$ cat src/rtl/lgbs_gate_sequencer.sv
// lgbs_gate_sequencer
// Command-driven gate sequencer for the three-leg bridge. Assembles two-byte
// frames from uart_rx into {sector[2:0], width[12:0]}, arms on a valid frame,
// fires one gate pulse of `width` cycles on a rising edge of `shoot`, then
// holds all gates off for DEAD_TIME cycles before accepting a new command.
//
// Ports:
//   clk            system clock
//   reset          asynchronous, active-high reset
//   rx_done        one-cycle byte strobe from uart_rx
//   data_received  received byte, valid with rx_done
//   parity_error   rejects the byte strobed by rx_done
//   shoot          asynchronous fire request (synchronized here)
//   gate[5:0]      {g3_b, g3_a, g2_b, g2_a, g1_b, g1_a}, 1 = transistor on
//   armed          valid command loaded, waiting for shoot
//   busy           pulse or dead-time in progress
//   err            sticky error, cleared by a valid frame or reset
module lgbs_gate_sequencer #(
   parameter int unsigned DEAD_TIME  = 48,
   parameter int unsigned RX_TIMEOUT = 48000
) (
   input  logic       clk,
   input  logic       reset,
   input  logic       rx_done,
   input  logic [7:0] data_received,
   input  logic       parity_error,
   input  logic       shoot,
   output logic [5:0] gate,
   output logic       armed,
   output logic       busy,
   output logic       err
);

   localparam int unsigned WIDTH_W = 13;
   localparam int unsigned DEAD_W  = $clog2(DEAD_TIME) + 1;
   localparam int unsigned TO_W    = $clog2(RX_TIMEOUT) + 1;

   typedef enum logic [2:0] {
      ST_IDLE    = 3'd0,
      ST_WAIT_B2 = 3'd1,
      ST_ARMED   = 3'd2,
      ST_PULSE   = 3'd3,
      ST_DEAD    = 3'd4
   } state_t;

   state_t              state;
   state_t              state_nxt;

   logic                shoot_s1;
   logic                shoot_s2;
   logic                shoot_prev;
   logic                shoot_rise;

   logic [7:0]          byte1_q;
   logic [15:0]         cmd_q;
   logic [WIDTH_W-1:0]  width_cnt;
   logic [DEAD_W-1:0]   dead_cnt;
   logic [TO_W-1:0]     to_cnt;
   logic                err_q;

   logic [15:0]         frame;
   logic                frame_valid;
   logic                rx_ok;
   logic                rx_bad;
   logic                timed_out;

   logic                ld_b1;
   logic                ld_cmd;
   logic                ld_width;
   logic                ld_dead;
   logic                set_err;
   logic                clr_err;

   logic [5:0]          gate_d;
   logic                armed_d;
   logic                busy_d;

   // Shoot synchronizer and edge detector
   always_ff @(posedge clk or posedge reset) begin
      if (reset) begin
         shoot_s1   <= 1'b0;
         shoot_s2   <= 1'b0;
         shoot_prev <= 1'b0;
      end else begin
         shoot_s1   <= shoot;
         shoot_s2   <= shoot_s1;
         shoot_prev <= shoot_s2;
      end
   end

   assign shoot_rise  = shoot_s2 & ~shoot_prev;
   assign rx_ok       = rx_done & ~parity_error;
   assign rx_bad      = rx_done & parity_error;
   assign frame       = {byte1_q, data_received};
   assign frame_valid = (frame[15:13] <= 3'd5) && (frame[12:0] != 13'd0);
   assign timed_out   = (to_cnt == TO_W'(RX_TIMEOUT));

   // State register
   always_ff @(posedge clk or posedge reset) begin
      if (reset) state <= ST_IDLE;
      else       state <= state_nxt;
   end

   // Next-state logic and datapath load strobes
   always_comb begin
      state_nxt = state;
      ld_b1     = 1'b0;
      ld_cmd    = 1'b0;
      ld_width  = 1'b0;
      ld_dead   = 1'b0;
      set_err   = 1'b0;
      clr_err   = 1'b0;
      case (state)
         ST_IDLE: begin
            if (rx_ok) begin
               ld_b1     = 1'b1;
               state_nxt = ST_WAIT_B2;
            end else if (rx_bad) begin
               set_err   = 1'b1;
            end
         end
         ST_WAIT_B2: begin
            // Timeout takes priority over a byte arriving in the same cycle
            if (timed_out || rx_bad) begin
               set_err   = 1'b1;
               state_nxt = ST_IDLE;
            end else if (rx_ok) begin
               if (frame_valid) begin
                  ld_cmd    = 1'b1;
                  clr_err   = 1'b1;
                  state_nxt = ST_ARMED;
               end else begin
                  set_err   = 1'b1;
                  state_nxt = ST_IDLE;
               end
            end
         end
         ST_ARMED: begin
            // A coincident byte is dropped in favour of the shot
            if (shoot_rise) begin
               ld_width  = 1'b1;
               state_nxt = ST_PULSE;
            end else if (rx_ok) begin
               ld_b1     = 1'b1;
               state_nxt = ST_WAIT_B2;
            end
         end
         ST_PULSE: begin
            if (width_cnt <= WIDTH_W'(1)) begin
               ld_dead   = 1'b1;
               state_nxt = ST_DEAD;
            end
         end
         ST_DEAD: begin
            if (dead_cnt <= DEAD_W'(1)) state_nxt = ST_IDLE;
         end
         default: state_nxt = ST_IDLE;
      endcase
   end

   // Frame capture, counters and sticky error
   always_ff @(posedge clk or posedge reset) begin
      if (reset) begin
         byte1_q   <= 8'd0;
         cmd_q     <= 16'd0;
         width_cnt <= '0;
         dead_cnt  <= '0;
         to_cnt    <= '0;
         err_q     <= 1'b0;
      end else begin
         if (ld_b1)  byte1_q <= data_received;
         if (ld_cmd) cmd_q   <= frame;

         if (set_err)      err_q <= 1'b1;
         else if (clr_err) err_q <= 1'b0;

         if (ld_b1)
            to_cnt <= '0;
         else if (state == ST_WAIT_B2 && !timed_out)
            to_cnt <= to_cnt + TO_W'(1);

         if (ld_width)
            width_cnt <= cmd_q[12:0];
         else if (state == ST_PULSE && width_cnt != '0)
            width_cnt <= width_cnt - WIDTH_W'(1);

         if (ld_dead)
            dead_cnt <= DEAD_W'(DEAD_TIME);
         else if (state == ST_DEAD && dead_cnt != '0)
            dead_cnt <= dead_cnt - DEAD_W'(1);
      end
   end

   // Output decode; sector table never enables both switches of one leg
   always_comb begin
      gate_d  = 6'b000000;
      armed_d = (state == ST_ARMED);
      busy_d  = (state == ST_PULSE) || (state == ST_DEAD);
      if (state == ST_PULSE) begin
         case (cmd_q[15:13])
            3'd0:    gate_d = 6'b001001;
            3'd1:    gate_d = 6'b100001;
            3'd2:    gate_d = 6'b100100;
            3'd3:    gate_d = 6'b000110;
            3'd4:    gate_d = 6'b010010;
            3'd5:    gate_d = 6'b011000;
            default: gate_d = 6'b000000;
         endcase
      end
   end

   // Output registers; async reset drops the gates immediately
   always_ff @(posedge clk or posedge reset) begin
      if (reset) begin
         gate  <= 6'b000000;
         armed <= 1'b0;
         busy  <= 1'b0;
         err   <= 1'b0;
      end else begin
         gate  <= gate_d;
         armed <= armed_d;
         busy  <= busy_d;
         err   <= err_q;
      end
   end

endmodule

$ cat config.mk
export PLATFORM = ihp-sg13g2
export DESIGN_NAME = lgbs_gate_sequencer
export DESIGN_NICKNAME = d
export VERILOG_FILES = /design/src/rtl/lgbs_gate_sequencer.sv
export SDC_FILE = /design/constraint.sdc
export NUM_CORES = 1
export LEC_CHECK = 0
export ABC_CLOCK_PERIOD_IN_PS = 2760
export BUFFER_PORTS_ARGS = -buffer_cell sg13g2_buf_1
export CORE_ASPECT_RATIO = 0.8
export CORE_MARGIN = 20
export CORE_UTILIZATION = 45
export CTS_CLUSTER_SIZE = 5
export DETAILED_ROUTE_END_ITERATION = 7
export GPL_TIMING_DRIVEN = 0
export PLACE_DENSITY = 0.74
export REMOVE_ABC_BUFFERS = 1
export SYNTH_ARGS = -nofsm -noshare
export SYNTH_HDL_FRONTEND = slang
export SYNTH_SLANG_ARGS = --single-unit
export TNS_END_PERCENT = 30
$ cat constraint.sdc
create_clock -name clk -period 2.76 [get_ports clk]
set_input_delay 0.69 -clock clk [delete_from_list [all_inputs] [get_ports clk]]
set_output_delay 0.69 -clock clk [all_outputs]
set_load 0.01 [all_outputs]
; Yosys cells after proc, flatten, opt, wreduce, memory -nomap -nowiden
; Cells that the tools add are included.
[word_totals]
register_bits = 77
inputBits = 13
output_inout_bits = 9
word_cells = 90
[op_classes]
n_addsub = 3
magnitude_cmp = 3
n_eq_ne = 13
n_mux = 35
bitwise_logic = 5
reduce_logical = 17
[ops]
columns = op, count
row1 = $pmux W6 S6, 1
row2 = $mux W17, 2
row3 = $mux W13, 2
row4 = $reduce_bool A13 Y1, 2
row5 = $mux W3, 6
row6 = $add A17 B1 Y17 const B, 1
row7 = $eq A17 B16 Y1 const B, 1
row8 = $mux W1, 17
row9 = $pmux W3 S5, 1
row10 = $mux W7, 2
row11 = $le A13 B1 Y1 const B, 1
row12 = $sub A13 B1 Y13 const B, 1
row13 = $eq A3 B2 Y1 const B, 4
row14 = $eq A3 B3 Y1 const B, 3
row15 = $reduce_bool A2 Y1, 4
row16 = $le A7 B1 Y1 const B, 1
row17 = $reduce_bool A7 Y1, 1
row18 = $sub A7 B1 Y7 const B, 1
row19 = $eq A3 B1 Y1 const B, 2
row20 = $logic_not A3 Y1, 2
row21 = $mux W6, 1
row22 = $logic_and A1 B1 Y1, 4
row23 = $ne A2 B2 Y1 const B, 2
row24 = $pmux W1 S2, 2
row25 = other kinds (8), 12

; Logic depth before layout (Yosys ltp)
; Gate-level depths: netlist of the first run.
[logic_depth]
ltp_word = 8
mapped_depth = 7
mapped_depth_nobuf = 5

; Worst setup path before layout of the first run
; No wires, ideal clock.
[synth_path]
path_type = input to register
from = input port rx_done
to = register byte1_q[7]
setup_time_ns = 0.122
arrival_ns = 1.454
slack_ns = 1.185
stages = 5
n_path_buf = 2
cell_sequence = nor2b_1 and3_1 buf_1 buf_1 mux2_1
[synth_via]
elab_chain_cells = 4
[synth_rtl]
columns = element, line_no
row1 = start: declaration, 24  ; input logic rx_done,
row2 = $and A1 B1 Y1 (*), 92  ; assign rx_ok = rx_done & ~parity_error;
row3 = $mux W1 (*), "115, 143"
row4 = $mux W1, 140  ; if (shoot_rise) begin
row5 = $pmux W1 S2 (*), 113  ; case (state)
row6 = end signal: assignment, 171  ; if (ld_b1) byte1_q <= data_received;
row7 = end: declaration, 54  ; logic [7:0] byte1_q;
; Mark *: on every way between the ends. The rest lies on a longest branch, timed or not.
; A chain may end at the register's enable or synchronous reset.

; Final worst setup path of the first run
[layout_path]
from = input port data_received[5]
to = register cmd_q[9]
[layout_via]
elab_chain_cells = 6
[layout_rtl]
columns = element, line_no
row1 = start: declaration, 25  ; input logic [7:0] data_received,
row2 = $reduce_bool A13 Y1, 95  ; assign frame_valid = (frame[15:13] <= 3'd5) && (frame[12:0] != 13'd0);
row3 = $logic_and A1 B1 Y1, 95
row4 = $mux W1, 128  ; if (frame_valid) begin
row5 = $mux W1, 127  ; end else if (rx_ok) begin
row6 = $mux W1, 124  ; if (timed_out || rx_bad) begin
row7 = $mux W1, 113
row8 = end signal: assignment, 172  ; if (ld_cmd) cmd_q <= frame;
row9 = end: declaration, 55  ; logic [15:0] cmd_q;
; No other way between the ends.

==> impl.org, run 1 <==
** STA
- Final setup violation count :: 0
- The number of max-fanout violations in the final report came to 1.
- Static timing analysis puts the maximum clock frequency at around 500 MHz.
- Transition time at the pin with the least slew margin :: 0.3333 ns
- Minimum clock period :: between 1.5 and 2 ns
- On the final layout, the worst clock skew is 0.003566 ns.
- The worst path meets setup with roughly 0.8 ns of slack.
- Hold timing on the final database bottoms out at a slack of about 0.2 ns.
- Slew Limit Fails :: 0
- Of the available clock period, the critical path in the final layout requires 0.7076.
- Setup repair after global routing left no endpoint under its margin.
- Measured against its own limit, the worst slew margin works out to 0.8671.
- Final Hold Vio Count :: 0

** Routing
- In the detailed route, the total length drawn on Metal4 is 231 microns.
- After detailed routing, the total wire length is 9631 microns.
- Overall via count from detail_route :: 2495
- First DRT Iteration DRCs :: 124
- After detailed routing, the average wire length per cell comes to approximately 25 microns.
- Post-route antenna net violation count :: 0
- DR DRC count :: 0
- After detailed routing, the Metal3 layer carries ~4400 microns of wire.
- In the routed layout, each cell is associated on average with a via count of 6.583.
- In the final routing, the length of wire on Metal2 measures a little under 5000 microns.
- For this run, the detailed router's first-pass iteration total came to 4.

** Place
- Setup Slack @ Placement :: 0.4526 ns
- In this run the cell area measured after placement is 6699 sq um.
- Post-detailed-placement half-perimeter wirelength :: 7208 microns
- During placement, the flow inserted port buffers numbering 21.
- Routability Congestion :: between 0.4 and 0.5

** Cells and area
- In the final layout, the share of cells above drive strength 1 is 0.07916.
- Post-layout net count :: between 300 and 400
- Growth of design area from synthesis to finish :: 9.566%
- Once layout is done, the placed cells without fillers occupy 7107 sq um.
- For this run, the share of the core covered by cells in the final layout is 0.5200.
- # diodes :: 0

** Critical path
- Crit path launch :: data_received[5]
- Arrival time worst endpoint :: 2.17 ns
- By startpoint and endpoint, the worst setup path is classified as input port to register.
- Among all stages on the critical path, the largest delay is contributed by sg13g2_buf_1.
- For the worst setup path, the data required time is a little under 3 ns.
- The largest single stage delay on the critical path is around 0.27 ns.
- Endpoint class of the critical path :: register
- Worst Setup Start Kind :: input port
- In this run the critical register-to-register path is captured at cmd_q[9].
- Along the worst path, the maximum fanout reaches 8.
- Among the stages of the critical path, the cell type that occurs most often is sg13g2_buf_1.
- Measured in cells, the most critical reg-to-reg path has a length of 7.
- The cell family contributing the most delay on the critical path is simple AND/OR/NAND/NOR gates.
- Worst reg2reg path startpoint :: to_cnt[7]
- Number of buffers and inverters on the critical path :: 3
- Setup slack on the worst flop-to-flop path :: 0.92 ns
- Cells along the critical path :: buf_1 -> nor4_1 -> nand4_1 -> nand2_1 -> or3_1 -> buf_1 -> buf_1 -> mux2_2

** Pwr
- Maximum vdd ir drop :: around 7400 uV
- Ratio of total power to cell area :: just under 500 nW/um^2
- Leakage component of the power :: 448.5 nW

** Floorplanning
- The die covers about 26000 sq um.
- The die is ~170 microns wide.
- Die span in y :: 147.4 microns
- Area of the placeable core :: roughly 14000 sq um
- Initial Util :: 0.4746
- Std cell rows :: 27
- Tap Count :: 0
- For this design the top-level I/O count stands at 22.

** Yosys
- For this run, the number of Yosys warnings is 1.
- Summing every instance area after synthesis gives 6486 sq um.
- By area the synthesized netlist is led by sg13g2_dfrbpq_1 58%, sg13g2_mux2_1 7.8%, sg13g2_xor2_1 3.6%, sg13g2_o21ai_1 3.2%, sg13g2_nand2_1 2.8%.
- Cell taking the most area after synthesis :: sg13g2_dfrbpq_1
- Counting flops and latches in the post-synthesis netlist gives between 70 and 80.
- Synthesized area divided by synthesized cell count :: 20.14 sq um
- Counting distinct cell types in the post-synthesis netlist gives 32.
- Portion of the post-synthesis area used by sequential elements :: 0.5815
- Fraction of post-synthesis cell area in the top cell type by area :: 0.5815
- Synthesis produced roughly 320 cells.

** Job
- Number of maximum-capacitance violations :: 0

** Global route
- Global routing usage summed across all routing layers :: 0.05346
- The number of antenna violations at the first check in global routing was 0.
- Vias in the first global route :: roughly 2.7k
- Largest net degree at the start of global routing :: 17
- The first global-routing pass estimated around 16000 microns of wire.
- Overflow after GRT :: 0

** Clock network
- CTS tree :: done
- TritonCTS Sinks :: 77
- The root buffer cell chosen for the clock tree is sg13g2_buf_4.
- CTS Buf Count :: 17
- Clock-pin slew on the worst setup and hold paths :: about 0.03 ns
- Clock network latency to the later pin of the worst-skew pair :: between 0.3 and 0.4 ns
- The H-tree was split into 4 levels.
- Counting along the longest clock path gives a buffer depth of 2.
- The number of gates resized after CTS was 0.
- Hold Buf Count CTS :: 0
- Post-CTS repair timing setup buffer count :: 0

** Hold path
- In this run the worst hold path is classified as register to register.
- The worst hold path terminates at shoot_s2.
- Hold path startpoint :: shoot_s1
- Along the worst hold path, the cell count comes to 0.

** Outcome
- Failing checks :: fanout limit
- The run finished, with violations left.
Yosys cell counts (all sizes together):
cell type	instances
or4	4
and2	5
mux2	35
nand2b	7
nand2	25
o21ai	23
dfrbpq	77
or3	2
nor2b	3
nand4	9
a21oi	8
xnor2	2
nor3	11
nor4	11
and3	3
a21o	1
nor2	24
inv	7
nand3	19
buf	11
and4	2
nand3b	7
a22oi	2
xor2	16
or2	8
report_power, final:
| group | switching (mW) | internal, mW |
|---|---|---|
| Sequential | 0.182 | 2.01 |
| Clock | 0.275 | 0.439 |
| Combinational | 0.276 | 0.325 |
final cells by class:
class / count / area, sq um
multi-input combinational: 227 / 2540
fill: 751 / 6561
sequential: 77 / 3772
clock inverter: 3 / 16.33
timing repair buffer: 48 / 348.4
clock buffer: 17 / 391.9
inverter: 7 / 38.10
layer usage:
metal | global-route usage | part of all wire | vias to the layer above
Metal2 | 0.1271 | 0.51 | 1142
Metal5 | 0 | 0.0054 | -
Metal3 | 0.09104 | 0.46 | 32
Metal1 | - | - | 1317
Metal4 | 0 | 0.024 | 4
placed cells by master (no fill, tap or decap):
| cell type | instances |
|---|---|
| sg13g2_or2_1 | 4 |
| sg13g2_or3_1 | 2 |
| sg13g2_or2_2 | 4 |
| sg13g2_o21ai_1 | 23 |
| sg13g2_or4_1 | 4 |
| sg13g2_and4_1 | 2 |
| sg13g2_nand3b_1 | 7 |
| sg13g2_xnor2_1 | 2 |
| sg13g2_nor2_1 | 23 |
| sg13g2_and2_1 | 5 |
| sg13g2_nand2_1 | 25 |
| sg13g2_mux2_1 | 28 |
| sg13g2_buf_1 | 48 |
| sg13g2_buf_4 | 1 |
| sg13g2_nor2_2 | 1 |
| sg13g2_xor2_1 | 16 |
| sg13g2_nand2b_1 | 7 |
| sg13g2_buf_8 | 16 |
| sg13g2_nand3_1 | 19 |
| sg13g2_a21o_1 | 1 |
| sg13g2_and3_1 | 3 |
| sg13g2_nor4_1 | 10 |
| sg13g2_nand4_1 | 9 |
| sg13g2_nor3_1 | 11 |
| sg13g2_inv_1 | 10 |
| sg13g2_nor2b_1 | 3 |
| sg13g2_a21oi_1 | 8 |
| sg13g2_nor4_2 | 1 |
| sg13g2_a22oi_1 | 2 |
| sg13g2_mux2_2 | 7 |
| sg13g2_dfrbpq_1 | 77 |
through the flow:
step	setup TNS, ns	power [mW]	cells
final	0	3.506	379
after global routing	0	3.660	379
after global placement	-0.3356	2.756	332
after floorplan	0	2.620	311
after detailed placement	0	2.805	359
after CTS	0	3.526	379
how the worst max path moves through the flow:
stage                           end  cells after the start  slack [ns]
after floorplan               armed                      1        0.52
after global routing       cmd_q[9]                      8        0.68
after CTS                  cmd_q[9]                      8        0.80
after global placement         busy                      2       -0.02
final                      cmd_q[9]                      8        0.81
after detailed placement  cmd_q[11]                      8        0.45
flip-flops by register name, summed over array words and instances, names as in the netlist, 3 cells and up:
signal	flops
cmd_q	16
to_cnt	17
gate	6
dead_cnt	7
state	3
byte1_q	8
width_cnt	13
logic make-up (layout without fill, tap and decap cells):
group / count (synthesis) / after routing / share of synthesized area
and+or+nand+nor: 140 / 140 / 0.2028
DFF: 77 / 77 / 0.5815
xor gates and xnor gates: 18 / 18 / 0.04028
muxes: 35 / 35 / 0.09986
buffers and inverters: 18 / 75 / 0.02685
AOI/OAI and AO/OA: 34 / 34 / 0.04866
Note: power is estimated with default switching activity, not from simulation.
==> inputs of run 2 (changes only) <==
ABC_AREA = 1   (was default)
ABC_CLOCK_PERIOD_IN_PS = 1700   (was 2760)
PLACE_DENSITY = 0.77   (was 0.74)
clock period = 1.7 ns   (was 2.76 ns; I/O delays follow)
==> run 2 against run 1 <==
Against the previous run: the run still ends with fanout limit unresolved; clock-buffer cell count unchanged; combinational power up 81%; wire length up 8.0%; synthesized cell count up 30%; clock skew about the same; sequential power up 63%; sequential cell count unchanged; sequential share of layout area down 2.0 points; clock power up 64%; critical path depth up 7; critical endpoint is now cmd_q[2].
==> impl.org, run 2 <==
** Pwr
- Ratio of total power to cell area :: 787.2 nW/um^2 (+60%)
- The worst vdd rail ir drop came to 5008 uV (-33%).
- Leakage component of the power :: 438.3 nW (-2.3%)

** Floorplanning
- The number of tapcells is 0 (unchanged).
- Die span in y :: 148.4 microns (+0.70%)
- The number of cell rows was 27 (unchanged).
- The placeable core area is 13810 sq um (+1.1%).
- Floorplan die area :: 26050 sq um (+1.4%)
- The die width is 175.5 microns (+0.74%).
- The starting density of the core was 0.4786 (+0.004014).
- Number of top-level design ports :: 22 (unchanged)

** STA
- Slew headroom :: 0.9056 (+0.03855)
- Transition time at the pin with the least slew margin :: 0.2366 ns (-0.09667 ns)
- The setup slack after layout is 0.1357 ns (-0.6712 ns).
- Peak clock frequency supported by timing :: between 600 and 700 MHz
- The clock skew after layout came to 0.003301 ns (-0.0002646 ns).
- Final setup violation count :: 0 (unchanged)
- Minimum clock period :: around 1.6 ns
- The worst-case hold slack was 0.1748 ns (-0.02297 ns).
- Slew Limit Fails :: 0 (unchanged)
- The number of hold violations in the final report came to 0 (unchanged).
- The number of max-fanout violations in the final report is 1 (unchanged).
- Of the available clock period, the critical path in the final layout requires 0.9202.

** Cells and area
- The library cells used most frequently in the layout, excluding fill and tap cells, are 77 x sg13g2_dfrbpq_1, 63 x sg13g2_nand2_1, 62 x sg13g2_inv_1, 45 x sg13g2_buf_1, 44 x sg13g2_o21ai_1.
- Post-layout net count :: 494 (+26%)
- Largest registers :: to_cnt (17), cmd_q (16), width_cnt (13)
- Compared with the post-synthesis result, the final layout area differs by 11.80%.
- Commonest non-fill, non-tap cell in the layout :: sg13g2_dfrbpq_1
- Largest register FFs :: 17 (unchanged)
- The fraction of layout instances using a drive strength above 1 was 0.1100 (+0.03080).
- The number of antenna diodes came to 0 (unchanged).
- The register with the most flip-flops in the final layout is to_cnt.
- Post-route core utilization :: 0.5351 (+0.01509)
- Fill count :: 764 (+1.7%)

** Job
- Number of maximum-capacitance violations :: 0 (unchanged)

** Clock network
- H-tree depth :: 4 (unchanged)
- The worst-skew pair later-pin latency came to 0.33 ns (about the same).
- CTS Buf Count :: 17 (unchanged)
- The maximum number of buffers from clock root to sink was 2 (unchanged).
- TritonCTS Sinks :: 77 (unchanged)
- The clock-pin slew on the worst setup and hold paths came to 0.03 ns (about the same).
- Clock root buffer :: sg13g2_buf_4
- CTS tree :: done

** Outcome
- The flow ran to the end, but the final reports show violations.
- The checks that failed: fanout limit.

** Global route
- The number of antenna violations at the first check in global routing came to 0 (unchanged).
- Largest net degree at the start of global routing :: 17 (unchanged)
- The global-route wire length before repair was 17320 microns (+10%).
- Global-route layer with the greatest usage :: Metal2
- Routing usage on Metal4 :: 0 (unchanged)
- The residual overflow from global routing was 0 (unchanged).
- Metal3 layer usage reported by global route :: 0.09764 (+0.006596)
- Global routing usage summed across all routing layers :: 0.05734 (+0.003881)
- Vias in the first global route :: 3052 (+15%)
- Metal2 global-route usage :: 0.1363 (+0.009253)

** Routing
- Overall via count from detail_route :: 2895 (+16%)
- DR DRC count :: 0 (unchanged)
- Length of routed Metal3 wiring :: 4711 microns (+6.3%)
- First DRT Iteration DRCs :: 138 (+11%)
- Detail-routed via count per cell :: 6.006 (-8.8%)
- Post-detailed-route wirelength per cell :: 21.57 microns (-15%)
- The sum of routed wire segments on Metal2 was 5548 microns (+13%).
- Post-Route WL :: 10400 microns (+8.0%)
- Metal4 routed WL :: 139 microns (-40%)
- The remaining antenna violation count after routing is 0 (unchanged).
- The detailed-router iteration count before antenna repair was 4 (unchanged).

** Place
- IO Port Bufs :: 21 (unchanged)
- Setup Slack @ Placement :: -0.4031 ns (-0.8557 ns)
- The detailed-placement wirelength estimate is 8002 microns (+11%).
- Routability Congestion :: 0.4763 (-1.3%)

** Yosys
- Dominant synthesized flop cell :: sg13g2_dfrbpq_1
- The share of Yosys cell area claimed by the top area cell type is 0.5705 (-0.01101).
- Most area-consuming cells after synthesis :: sg13g2_dfrbpq_1 57%, sg13g2_nand2_1 7.1%, sg13g2_o21ai_1 6.0%, sg13g2_inv_1 4.9%, sg13g2_nor3_1 4.1%
- After synthesis, the most frequently instantiated cells are 77 x sg13g2_dfrbpq_1, 65 x sg13g2_nand2_1, 59 x sg13g2_inv_1.
- sg13g2_dfrbpq_1 takes more of the synthesized area than any other cell.
- Distinct cells, synth :: 31 (-3.1%)
- Portion of the post-synthesis area used by sequential elements :: 0.5705 (-0.01101)
- Yosys instantiated no cell more often than sg13g2_dfrbpq_1.
- The post-synthesis area per instance is 15.86 sq um (-21%).
- Count of mapped cells out of synthesis :: 417 (+30%)
- Area of the mapped netlist :: 6612 sq um (+1.9%)
- Yosys Warn Count :: 1 (unchanged)
- Post-synthesis sequential element count :: 77 (unchanged)

** Critical path
- Endpoint class of the critical path :: register
- Max FO, Critical Path :: 8 (unchanged)
- The worst setup path is launched from a register.
- The required time of the worst setup path came to 1.90 ns (-1.07 ns).
- Worst setup path class :: register to register
- Arrival time worst endpoint :: 1.77 ns (-0.40 ns)

** Hold path
- Path category of the worst min-delay check :: input port to register
-- run 2: changes by cell type after synthesis, moves of 7 or more --
cell            delta
sg13g2_nor2_1     +10
sg13g2_o21ai_1    +21
sg13g2_inv_1      +52
sg13g2_xor2_1     -15
sg13g2_nand2_2     +8
sg13g2_mux2_2      -7
sg13g2_nor4_1      -7
sg13g2_a21oi_1    +19
sg13g2_nor3_1     +19
sg13g2_nand2_1    +40
sg13g2_mux2_1     -27
-- run 2: logic make-up after synthesis --
group | count (synthesis) | synth area share
AND/OR/NAND/NOR | 192 | 0.2538
flip-flops | 77 | 0.5705
AO/OA/AOI/OAI | 75 | 0.1051
buffers and inverters | 71 | 0.06559
XOR/XNOR | 1 | 0.002195
multiplexers | 1 | 0.002744
-- run 2: critical path, cell delays in order, from the launching register on --
cell,delay [ns]
sg13g2_dfrbpq_1,0.19
sg13g2_inv_1,0.06
sg13g2_nor3_1,0.12
sg13g2_nand3_1,0.09
sg13g2_nor2_1,0.08
sg13g2_nand2_2,0.07
sg13g2_nand2_2,0.05
sg13g2_buf_4,0.12
sg13g2_nor2_1,0.07
sg13g2_nand2_2,0.03
sg13g2_buf_2,0.12
sg13g2_buf_8,0.11
sg13g2_buf_4,0.11
sg13g2_buf_4,0.12
sg13g2_nand2_1,0.06
sg13g2_o21ai_1,0.04
-- run 2: final timing paths --
path | start | endpoint | slack, ns | cells past startpoint
max reg2reg | to_cnt[13] | cmd_q[2] | 0.14 | 15
min in group asynchronous | reset | state[2] | 0.56 | 4
min | shoot | shoot_s1 | 0.17 | 1
max in group asynchronous | reset | cmd_q[6] | 0.36 | 7
min reg2reg | shoot_s1 | shoot_s2 | 0.20 | 0
max | to_cnt[13] | cmd_q[2] | 0.14 | 15
-- run 2: final cells by class --
class,instances,area [sq um],area share
clock buffer,17,391.9,0.05302
clock inverter,3,16.33,0.002209
inverter,62,342.9,0.04639
multi-input combinational,269,2413,0.3265
sequential,77,3772,0.5103
timing repair buffer,54,455.4,0.06161
-- run 2: power by group --
group	internal, mW	switching (mW)
combinational	0.444	0.649
clock	0.713	0.454
sequential	3.30	0.261
total	4.45	1.36
-- run 2: per-stage QoR --
step / TNS, ns / power, mW / area, sq um / std cells
after floorplan: -20.85 / 4.277 / 6521 / 408
after global placement: -62.50 / 4.532 / 6673 / 429
after detailed placement: -8.207 / 4.621 / 6891 / 459
after CTS: 0 / 5.801 / 7319 / 478
after global routing: -0.006812 / 6.097 / 7392 / 482
final: 0 / 5.819 / 7392 / 482
-- run 2: routing by layer --
layer / vias up / share of wire
Metal3: 41 / 0.45
Metal1: 1551 / -
Metal2: 1303 / 0.53
Metal5: - / 0
Metal4: 0 / 0.013
-- run 2: timing repair --
action / in CTS / in global routing
hold buffers: 0 / 0
pin swaps: 1 / 1
cloned: 0 / 0
setup buffers: 1 / 4
setup endpoints to repair: 23 / 25
resized for setup: 11 / 8
==> inputs of run 3 (changes only) <==
CORE_UTILIZATION = 50   (was 45)
PLACE_DENSITY = 0.83   (was 0.77)
==> run 3 against run 2 <==
Against the previous run: the flow still finishes with violations (fanout limit); utilization increased by 5.4 points; clock power barely moved; hold slack got worse by 0.0028 ns; critical path depth down 1; die area down 7.6%; cell area rose by 0.34%; clock-buffer cell count did not move; non-clock buffer count up 1; global-route usage rose by 0.65 points; clock skew decreased by 0.00053 ns; setup slack worse by 0.064 ns; critical path type unchanged.
==> impl.org, run 3 (synthesized netlist as in run 2, its figures left out) <==
** Critical path
- Crit path launch :: state[2]
- The critical path is of the register to register type.
- The number of cell instances on the worst register-to-register path was 14 (-1).
- Slowest cell delay on critical path :: 0.22 ns (+0.03 ns)
- The biggest fanout along the worst timing path came to 8 (unchanged).
- Setup slack on the worst flop-to-flop path :: 0.07 ns (-0.06 ns)
- Cells along the critical path :: nor2_2 -> nand2_2 -> nor2_2 -> buf_8 -> inv_1 -> buf_2 -> buf_2 -> nand4_1 -> nand2_2 -> buf_1 -> buf_1 -> a21oi_2 -> o21ai_1 -> nand2_1
- Worst Setup Start Kind :: register
- Endpoint class of the critical path :: register
- Arrival time worst endpoint :: 1.84 ns (+0.07 ns)
- Critical path destination :: width_cnt[8]
- Endpoint of the worst register-to-register path :: width_cnt[8]
- The required time of the worst setup path came to 1.91 ns (about the same).
- Among all stages on the critical path, the largest delay is contributed by sg13g2_dfrbpq_1.
- Worst reg2reg path startpoint :: state[2]

** STA
- Final worst-path cycle share :: 0.9580 (+0.03787)
- The number of hold violations in the final report was 0 (unchanged).
- The headroom to the max-slew limit is 0.9004 (-0.005261).
- The number of max-fanout violations in the final report is 1 (unchanged).
- The clock skew after layout came to 0.002772 ns (-0.0005285 ns).
- Final setup violation count :: 0 (unchanged)
- Peak clock frequency supported by timing :: 614.0 MHz (-4.0%)
- The post-layout minimum cycle time was 1.629 ns (+0.06437 ns).
- Transition time at the pin with the least slew margin :: 0.2498 ns (+0.01319 ns)
- Slew Limit Fails :: 0 (unchanged)

** Floorplanning
- Die width :: 168.6 microns (-4.0%)
- The y dimension of the die is 142.9 microns (-3.7%).
- The number of tapcells was 0 (unchanged).
- The starting density of the core is 0.5249 (+0.04633).
- Number of top-level design ports :: 22 (unchanged)
- Floorplan die area :: 24080 sq um (-7.6%)
- Area of the placeable core :: 12600 sq um (-8.8%)
- The number of cell rows came to 26 (-3.7%).

** Place
- IO Port Bufs :: 21 (unchanged)
- The final weighted congestion of routability-driven global placement came to 0.4796 (+0.69%).
- The instance area at placement came to 6898 sq um (+0.11%).
- The cell total after placement is 460 (+0.22%).
- Post-detailed-placement half-perimeter wirelength :: 8183 microns (+2.3%)

** Pwr
- The combinational group share of total power came to 0.193 (+0.005).
- The net switching power figure came to 1.393 mW (+2.1%).
- The power share of the sequential group came to 0.608 (-0.003).
- The worst vdd rail ir drop came to 6146 uV (+23%).
- The proportion of total power due to net switching came to 0.2380 (+0.003540).
- The reported leakage power came to 363.4 nW (-17%).
- Ratio of total power to cell area :: 788.9 nW/um^2 (+0.22%)
- The internal power component is 4.458 mW (+0.10%).
- Part of the power in the clock network :: 0.200 (about the same)

** Global route
- Global routing usage summed across all routing layers :: 0.06382 (+0.006475)
- Metal2 global-route usage :: 0.1654 (+0.02901)
- The fraction of Metal3 tracks used by global routing was 0.09895 (+0.001307).
- Overflow after GRT :: 0 (unchanged)
- Routing usage on Metal4 :: 0 (unchanged)
- The via count of the first global-routing pass was 2948 (-3.4%).
- Largest net degree at the start of global routing :: 17 (unchanged)
- Number of antenna violations at the first check in global routing :: 0 (unchanged)
- Global-route wire length before repair :: 17470 microns (+0.87%)
- In this run the most used layer during global routing was Metal2.

** Hold path
- Path category of the worst min-delay check :: input port to register
- Hold Path Cell Cnt :: 1 (unchanged)
- In this run the most critical hold path is launched from shoot.

** Cells and area
- Growth of design area from synthesis to finish :: 12.18%
- The number of flip-flops in the largest register is 17 (unchanged).
- Leaving out fill and tap cells, the most frequent cell in the layout is sg13g2_dfrbpq_1.
- Fill count :: 676 (-12%)
- The number of nets in the layout is 495 (+0.20%).
- # diodes :: 0 (unchanged)
- The final instance count without filler cells is 483 (+0.21%).
- Most frequent cells in the layout :: 77 x sg13g2_dfrbpq_1, 63 x sg13g2_nand2_1, 62 x sg13g2_inv_1, 45 x sg13g2_buf_1, 44 x sg13g2_o21ai_1
- Ranked by flip-flop count, first place goes to to_cnt.
- The largest registers in the layout are to_cnt (17), cmd_q (16), width_cnt (13).
- Final design instance area without fill :: 7417 sq um (+0.34%)
- The fraction of layout instances using a drive strength above 1 came to 0.1139 (+0.003913).

** Routing
- The per-cell routed wire length came to 22.39 microns (+3.8%).
- Post-Route WL :: 10820 microns (+4.0%)
- The total via count in the routed design is 2978 (+2.9%).
- The via count normalized by instance count came to 6.166 (+2.7%).
- Post-route antenna net violation count :: 0 (unchanged)
- First DRT Iteration DRCs :: 180 (+30%)
- DR DRC count :: 0 (unchanged)
- The detailed-router iteration count before antenna repair is 4 (unchanged).

** Clock network
- The sink count of the clock tree was 77 (unchanged).
- H-tree depth :: 4 (unchanged)
- Largest buffer count on any clock path :: 2 (unchanged)
- Clock network latency to the later pin of the worst-skew pair :: 0.33 ns (about the same)
- The clock-pin slew on the worst setup and hold paths came to 0.03 ns (about the same).
- Clock root buffer :: sg13g2_buf_4
- CTS tree :: done
- The total CTS buffers came to 17 (unchanged).

** Job
- Number of maximum-capacitance violations :: 0 (unchanged)

** Outcome
- The final reports fail on fanout limit.
- The flow ran to the end, but the final reports show violations.
[run 3: worst max-delay path, delay by kind of cell (launching register included)]
| family | cells | cell delay [ns] |
|---|---|---|
| AOI/OAI and AO/OA | 2 | 0.13 |
| DFF | 1 | 0.22 |
| and+or+nand+nor | 6 | 0.50 |
| buffers and inverters | 6 | 0.65 |
[run 3: worst min path at each step]
stage / to / slack [ns]
final: shoot_s1 / 0.17
after global routing: shoot_s1 / 0.14
after CTS: shoot_s1 / 0.15
after detailed placement: shoot_s2 / 0.18
after global placement: shoot_s2 / 0.19
after floorplan: shoot_s2 / 0.18
[run 3: area by class of cell]
type                       instances  area [sq um]  area share
inverter                          62         342.9     0.04623
sequential                        77          3772      0.5086
multi-input combinational        269          2420      0.3263
clock buffer                      17         391.9     0.05284
clock inverter                     3         16.33    0.002202
timing repair buffer              55         473.6     0.06385
[run 3: through the flow]
step                      setup WS [ns]  hold WS, ns  setup TNS (ns)  utilization  total power [mW]
after floorplan                 -0.2707       0.1836          -20.85            -             4.277
after global placement          -0.8054       0.1851          -61.18       0.5298             4.521
after detailed placement        -0.4335       0.1842          -6.629       0.5477             4.633
after CTS                       0.01802       0.1545               0       0.5825             5.826
after global routing           -0.01406       0.1408        -0.02447       0.5889             6.136
final                           0.07137       0.1720               0       0.5889             5.852
[run 3: metal layers]
| layer | wire length [microns] | vias to the layer above |
|---|---|---|
| Metal5 | 0 | - |
| Metal4 | 310 | 0 |
| Metal3 | 4658 | 58 |
| Metal2 | 5847 | 1362 |
| Metal1 | - | 1558 |
[run 3: repair_timing]
| action | 4_1_cts | 5_1_grt |
|---|---|---|
| resized for setup | 13 | 9 |
| setup buffers | 1 | 4 |
| setup endpoints to repair | 23 | 18 |
| hold buffers | 0 | 0 |
| pin swaps | 1 | 2 |
[run 3: power groups by stage]
stage	Combinational [mW]	Clock [mW]	Sequential (mW)
2_1_floorplan	0.749	0	3.53
3_3_place_gp	0.952	0	3.57
3_5_place_dp	1.06	0	3.58
4_1_cts	1.08	1.19	3.56
5_1_grt	1.27	1.26	3.60
6_report	1.13	1.17	3.56
